===== src/rtl/ex_muldiv_hilo.sv =====
// EX-stage multiply/divide unit with architectural HI/LO registers.
// Multiplies finish in MUL_CYCLES cycles. Divides use a restoring radix-2
// divider that produces one quotient bit per cycle over 32 iterations.
// HI/LO are written only when an operation completes, or by MTHI/MTLO.
module ex_muldiv_hilo #(
   parameter int WIDTH      = 32,
   parameter int MUL_CYCLES = 1
) (
   input  logic             clk,
   input  logic             reset,
   input  logic             pipe2_valid_in,
   input  logic [2:0]       md_op,
   input  logic [WIDTH-1:0] vsrc1,
   input  logic [WIDTH-1:0] vsrc2,
   input  logic             pipe2_flush,
   input  logic             pipe3_allow_in,
   output logic             pipe2_allow_in,
   output logic             md_busy,
   output logic [WIDTH-1:0] hi,
   output logic [WIDTH-1:0] lo
);

   localparam logic [1:0] S_IDLE = 2'd0, S_MUL = 2'd1, S_DIV = 2'd2, S_DONE = 2'd3;
   localparam logic [2:0] OP_MULT = 3'b001, OP_MULTU = 3'b010, OP_DIV = 3'b011,
                          OP_DIVU = 3'b100, OP_MTHI = 3'b101, OP_MTLO = 3'b110;

   logic [1:0]       state_q, state_d;
   logic [4:0]       count_q, count_d;
   logic [WIDTH-1:0] hi_q, hi_d, lo_q, lo_d;
   logic [WIDTH-1:0] opa_q, opa_d, opb_q, opb_d;      // raw operands
   logic [WIDTH-1:0] quo_q, quo_d, rem_q, rem_d, dvs_q, dvs_d;
   logic             sgn_q, sgn_d, negq_q, negq_d, negr_q, negr_d, dvz_q, dvz_d;

   logic             long_op, is_mul, op_signed;
   logic [WIDTH-1:0] a_abs, b_abs;
   logic [2*WIDTH-1:0] ext_a, ext_b, prod;
   logic [WIDTH:0]   rem_sh, diff;
   logic [WIDTH-1:0] rem_n, quo_n, q_fix, r_fix;

   assign long_op   = pipe2_valid_in & (md_op inside {OP_MULT, OP_MULTU, OP_DIV, OP_DIVU});
   assign is_mul    = (md_op == OP_MULT) | (md_op == OP_MULTU);
   assign op_signed = (md_op == OP_MULT) | (md_op == OP_DIV);
   assign a_abs     = (op_signed & vsrc1[WIDTH-1]) ? -vsrc1 : vsrc1;
   assign b_abs     = (op_signed & vsrc2[WIDTH-1]) ? -vsrc2 : vsrc2;

   // Full-width product from the latched operands; the sign extension selects MULT vs MULTU.
   assign ext_a = {{WIDTH{sgn_q & opa_q[WIDTH-1]}}, opa_q};
   assign ext_b = {{WIDTH{sgn_q & opb_q[WIDTH-1]}}, opb_q};
   assign prod  = ext_a * ext_b;

   // One restoring step: shift in the next dividend bit, subtract the divisor if it fits.
   assign rem_sh = {rem_q, quo_q[WIDTH-1]};
   assign diff   = rem_sh - {1'b0, dvs_q};
   assign rem_n  = diff[WIDTH] ? rem_sh[WIDTH-1:0] : diff[WIDTH-1:0];
   assign quo_n  = {quo_q[WIDTH-2:0], ~diff[WIDTH]};
   assign q_fix  = negq_q ? -quo_n : quo_n;
   assign r_fix  = negr_q ? -rem_n : rem_n;

   // Stall ID/EX while an operation runs; a flush releases the stall immediately.
   always_comb begin
      pipe2_allow_in = 1'b0;
      case (state_q)
         S_IDLE:  pipe2_allow_in = pipe2_flush | (pipe3_allow_in & ~long_op);
         S_MUL,
         S_DIV:   pipe2_allow_in = pipe2_flush;
         default: pipe2_allow_in = pipe3_allow_in;
      endcase
   end

   // Next state: start, iterate, commit. Flush outranks start and completion.
   always_comb begin
      state_d = state_q;  count_d = count_q;
      hi_d    = hi_q;     lo_d    = lo_q;
      opa_d   = opa_q;    opb_d   = opb_q;   sgn_d  = sgn_q;
      quo_d   = quo_q;    rem_d   = rem_q;   dvs_d  = dvs_q;
      negq_d  = negq_q;   negr_d  = negr_q;  dvz_d  = dvz_q;
      case (state_q)
         S_IDLE: begin
            if (pipe2_flush) begin
               state_d = S_IDLE;
            end else if (long_op) begin
               state_d = is_mul ? S_MUL : S_DIV;
               count_d = '0;
               opa_d   = vsrc1;
               opb_d   = vsrc2;
               sgn_d   = op_signed;
               quo_d   = a_abs;
               rem_d   = '0;
               dvs_d   = b_abs;
               negq_d  = op_signed & (vsrc1[WIDTH-1] ^ vsrc2[WIDTH-1]);
               negr_d  = op_signed & vsrc1[WIDTH-1];
               dvz_d   = (vsrc2 == '0);
            end else if (pipe2_valid_in & pipe3_allow_in) begin
               if (md_op == OP_MTHI) hi_d = vsrc1;
               if (md_op == OP_MTLO) lo_d = vsrc1;
            end
         end
         S_MUL: begin
            if (pipe2_flush) begin
               state_d = S_IDLE;
            end else if (count_q == 5'(MUL_CYCLES-1)) begin
               hi_d    = prod[2*WIDTH-1:WIDTH];
               lo_d    = prod[WIDTH-1:0];
               state_d = S_DONE;
            end else begin
               count_d = count_q + 5'd1;
            end
         end
         S_DIV: begin
            if (pipe2_flush) begin
               state_d = S_IDLE;
            end else begin
               quo_d = quo_n;
               rem_d = rem_n;
               if (count_q == 5'(WIDTH-1)) begin
                  // A zero divisor returns all-ones / dividend with no sign fix.
                  hi_d    = dvz_q ? opa_q : r_fix;
                  lo_d    = dvz_q ? '1 : q_fix;
                  state_d = S_DONE;
               end else begin
                  count_d = count_q + 5'd1;
               end
            end
         end
         default: begin
            if (pipe2_flush | pipe3_allow_in) state_d = S_IDLE;
         end
      endcase
   end

   // State and datapath registers; reset aborts any operation and clears HI/LO.
   always_ff @(posedge clk) begin
      if (reset) begin
         state_q <= S_IDLE;  count_q <= '0;
         hi_q    <= '0;      lo_q    <= '0;
         opa_q   <= '0;      opb_q   <= '0;  sgn_q  <= 1'b0;
         quo_q   <= '0;      rem_q   <= '0;  dvs_q  <= '0;
         negq_q  <= 1'b0;    negr_q  <= 1'b0; dvz_q <= 1'b0;
      end else begin
         state_q <= state_d; count_q <= count_d;
         hi_q    <= hi_d;    lo_q    <= lo_d;
         opa_q   <= opa_d;   opb_q   <= opb_d;  sgn_q  <= sgn_d;
         quo_q   <= quo_d;   rem_q   <= rem_d;  dvs_q  <= dvs_d;
         negq_q  <= negq_d;  negr_q  <= negr_d; dvz_q  <= dvz_d;
      end
   end

   assign md_busy = (state_q != S_IDLE);
   assign hi      = hi_q;
   assign lo      = lo_q;

endmodule


===== config.mk =====
export PLATFORM = asap7
export DESIGN_NAME = ex_muldiv_hilo
export DESIGN_NICKNAME = d
export VERILOG_FILES = /design/src/rtl/ex_muldiv_hilo.sv
export SDC_FILE = /design/constraint.sdc
export NUM_CORES = 2
export LEC_CHECK = 0
export BUFFER_PORTS_ARGS = -buffer_cell BUFx2_ASAP7_75t_R
export CORE_MARGIN = 1
export CORE_UTILIZATION = 60
export CORNER = WC
export DETAILED_ROUTE_END_ITERATION = 7
export PLACE_DENSITY = 0.85
export SKIP_LAST_GASP = 1
export SYNTH_ARGS = -nofsm -noshare
export SYNTH_HDL_FRONTEND = slang
export SYNTH_SLANG_ARGS = --single-unit

===== constraint.sdc =====
# times in ps, capacitances in fF
create_clock -name clk -period 2980 [get_ports clk]
set_clock_uncertainty 10 [all_clocks]
set_input_delay 745 -clock clk [delete_from_list [all_inputs] [get_ports clk]]
set_output_delay 745 -clock clk [all_outputs]
set_load 1 [all_outputs]

==> results.ini <==
[status]
outcome = completed

[detailed_routing]
ant_nets = 0
firstDrtPassIters = 5
dr.max_layer_used = M7
vias = 57200
routed_wl_um = 19700
route.detailed.drc = 0
m2Wirelength_um = 5090
wl_m3_um = 9690
drtIter0Drc = 1676
vias_per_cell = 7.71
routedWlPerCell_um = 2.65
route.m4.wl_um = 3940

[placed_design]
io_buffers = 137
gp_congestion = 0.664
hpwlAfterDp_um = 16000
dp_cells = 7390

[synth]
synth-seq-cells = 234
async_flop_share_pct = 0
syn-cell-area_um2 = 791
yosysWarnings = 1
syn_nets = 8470
ys_types = 47
yosysSeqAreaShare_pct = 8.63
synthDominantCellAreaShare_pct = 26.7
ys.flop_type = DFFHQNx1
syn-mean-instance-area_um2 = 0.107
yosysTopAreaCell = FAx1
synthTopCellsByCount = INVx1 (2022), NOR2x1 (1038), FAx1 (1035)
synth.most_common_cell = INVx1
synth_area_leaders = FAx1 (27%), NOR2x1 (11%), INVx1 (11%)
syn_inst = 7363

[critical_path]
arrival_ps = 2323
cp_common_cell = FAx1
crit_path_top_delay_cell = FAx1
path_max_fanout = 24
r2r_end = hi[26]$_SDFFE_PP0P_
r2r_cells = 37
cp_data_required_time_ps = 3086
slowest_delay_ps = 162
cp-start-kind = flip-flop
endpoint = hi[26]$_SDFFE_PP0P_
rrSetupSlack_ps = 763
crit_start = opb_q[0]$_SDFFE_PP0P_
r2r_start = opb_q[0]$_SDFFE_PP0P_
end_kind = flip-flop
crit_type = reg -> reg

[floorplanning]
chipWidth_um = 38.3
die_y_um = 38.3
core_area_um2 = 1310
ios = 138
initial_utilization_pct = 60.3
die_area_um2 = 1470
rows = 134

[clock_tree]
ctsResizeCount = 0
cts_setup_buffers = 0
clk_pin_slew_ps = 24
clock_sinks = 234
clk_latency_ps = 127
cts_root_buffer = BUFx8
numCtsBuffers = 15
h-tree-depth = 1
cts_tree = done
cts_hold_buf = 0
clockBufferDepth = 3

[sta]
hold_violations = 0
tightest_slew_ps = 287
setup_viol = 0
clock.fmax_ghz = 0.451
rsz0062_at_grt = false
finalCritPeriodShare_pct = 74.4
min_period_ps = 2217
tns_ps = 0
slew_viol_final = 0
max_slew_margin_pct = 10.3

[layout]
syn_to_final_growth_pct = -0.478
layout.nets = 8178
final_cells = 7416
antennaDiodeCount = 0
drive_above_1_share_pct = 26.1

[power]
cellPowerDensity_nw_per_um2 = 447
worst_ir_drop_vdd_mv = 0.532
p_total_mw = 0.352
leakagePower_nw = 10300

[grt]
grt.total_usage_pct = 16.2
grt_max_degree = 87
globalRouteOverflowTotal = 0
grt_pass1_wl_um = 30200
first_global_vias = 54800

[job]
cap_violations = 0

[min_path]
hold_class = reg -> reg

-- layer usage --
layer  vias up  track usage (%)
M1       18700                -
M2       31800             35.4
M3        6002             33.1
M4         609             6.44
M5          48             3.85
M6          10            0.243
M7           -            0.259
-- critical path: cells and delay by family, from the launching register on --
kind | cells | cell delay (ps)
buffers and inverters | 5 | 259
xor gates and xnor gates | 2 | 91
DFF | 1 | 139
adders and majority gates | 10 | 777
AOI/OAI and AO/OA | 17 | 732
and+or+nand+nor | 3 | 189
-- layout by cell type (no fill, tap or decap), types with 28 or more instances in the layout --
master	netlist	routed
AND3x1	94	94
AO21x1	163	162
AOI21x1	42	42
AND4x1	28	28
DFFHQNx2	0	67
NOR2x1	1038	1038
BUFx2	547	209
OA21x2	121	121
AO221x1	79	79
AND2x2	199	199
XOR2x2	190	190
MAJx2	135	135
OA211x2	191	191
NAND2x1	233	233
AOI211x1	31	31
OR3x1	137	137
OR2x2	258	258
DFFHQNx1	234	167
INVx1	2022	2016
XNOR2x2	381	381
FAx1	1035	1035
OAI21x1	44	44
-- power by group --
group | switching (mW) | leakage, nW | total [mW] | internal, mW
combinational | 0.109 | 9520 | 0.197 | 0.0785
sequential | 0.0127 | 642 | 0.0928 | 0.0794
clock | 0.0292 | 135 | 0.0626 | 0.0333
-- final cells by class --
class                           instances  area, um2
Fill cell                            6029        524
Tap cell                              336       9.80
Timing Repair Buffer                  244       19.0
Inverter                             2022       88.6
Clock buffer                           22       5.88
Sequential cell                       234       69.2
Clock inverter                          4      0.948
Multi-Input combinational cell       4554        594
-- worst min path at each step --
stage	startpoint	to	cells past startpoint
after floorplan	lo[15]$_SDFFE_PP0P_	lo[15]$_SDFFE_PP0P_	1
after global placement	lo[0]$_SDFFE_PP0P_	lo[0]$_SDFFE_PP0P_	1
after detailed placement	lo[0]$_SDFFE_PP0P_	lo[0]$_SDFFE_PP0P_	1
after CTS	lo[0]$_SDFFE_PP0P_	lo[0]$_SDFFE_PP0P_	1
after global routing	lo[0]$_SDFFE_PP0P_	lo[0]$_SDFFE_PP0P_	1
final	lo[0]$_SDFFE_PP0P_	lo[0]$_SDFFE_PP0P_	1
-- metrics by stage --
stage	hold WS, ps	worst slack (ps)	area [um2]	util [%]
2_1_floorplan	72.5	931	791	-
3_3_place_gp	75.8	829	780	59.5
3_5_place_dp	76.1	787	780	59.5
4_1_cts	76.9	785	787	60.0
5_1_grt	81.8	708	787	60.0
6_report	75.9	763	787	60.0
-- cells by family (layout without fill, tap and decap cells) --
family	Yosys count	count (layout)	share of synthesized area, %
adder cells (fa/ha/maj)	1170	1170	29.0
AO/OA/AOI/OAI	769	769	11.6
flip-flops	234	234	8.63
XOR/XNOR	573	573	11.6
buffers and inverters	2575	2292	16.3
AND/OR/NAND/NOR	2042	2042	22.9
-- state kept, by name, indices dropped and copies added, names as in the netlist --
register and flops:
rem_q 32, dvz_q 1, count_q 5, lo 32
hi 32, negr_q 1, opa_q 32, opb_q 32
sgn_q 1, dvs_q 31, state_q 2, quo_q 32
negq_q 1
No activity file was read; power rests on OpenSTA's default activity.
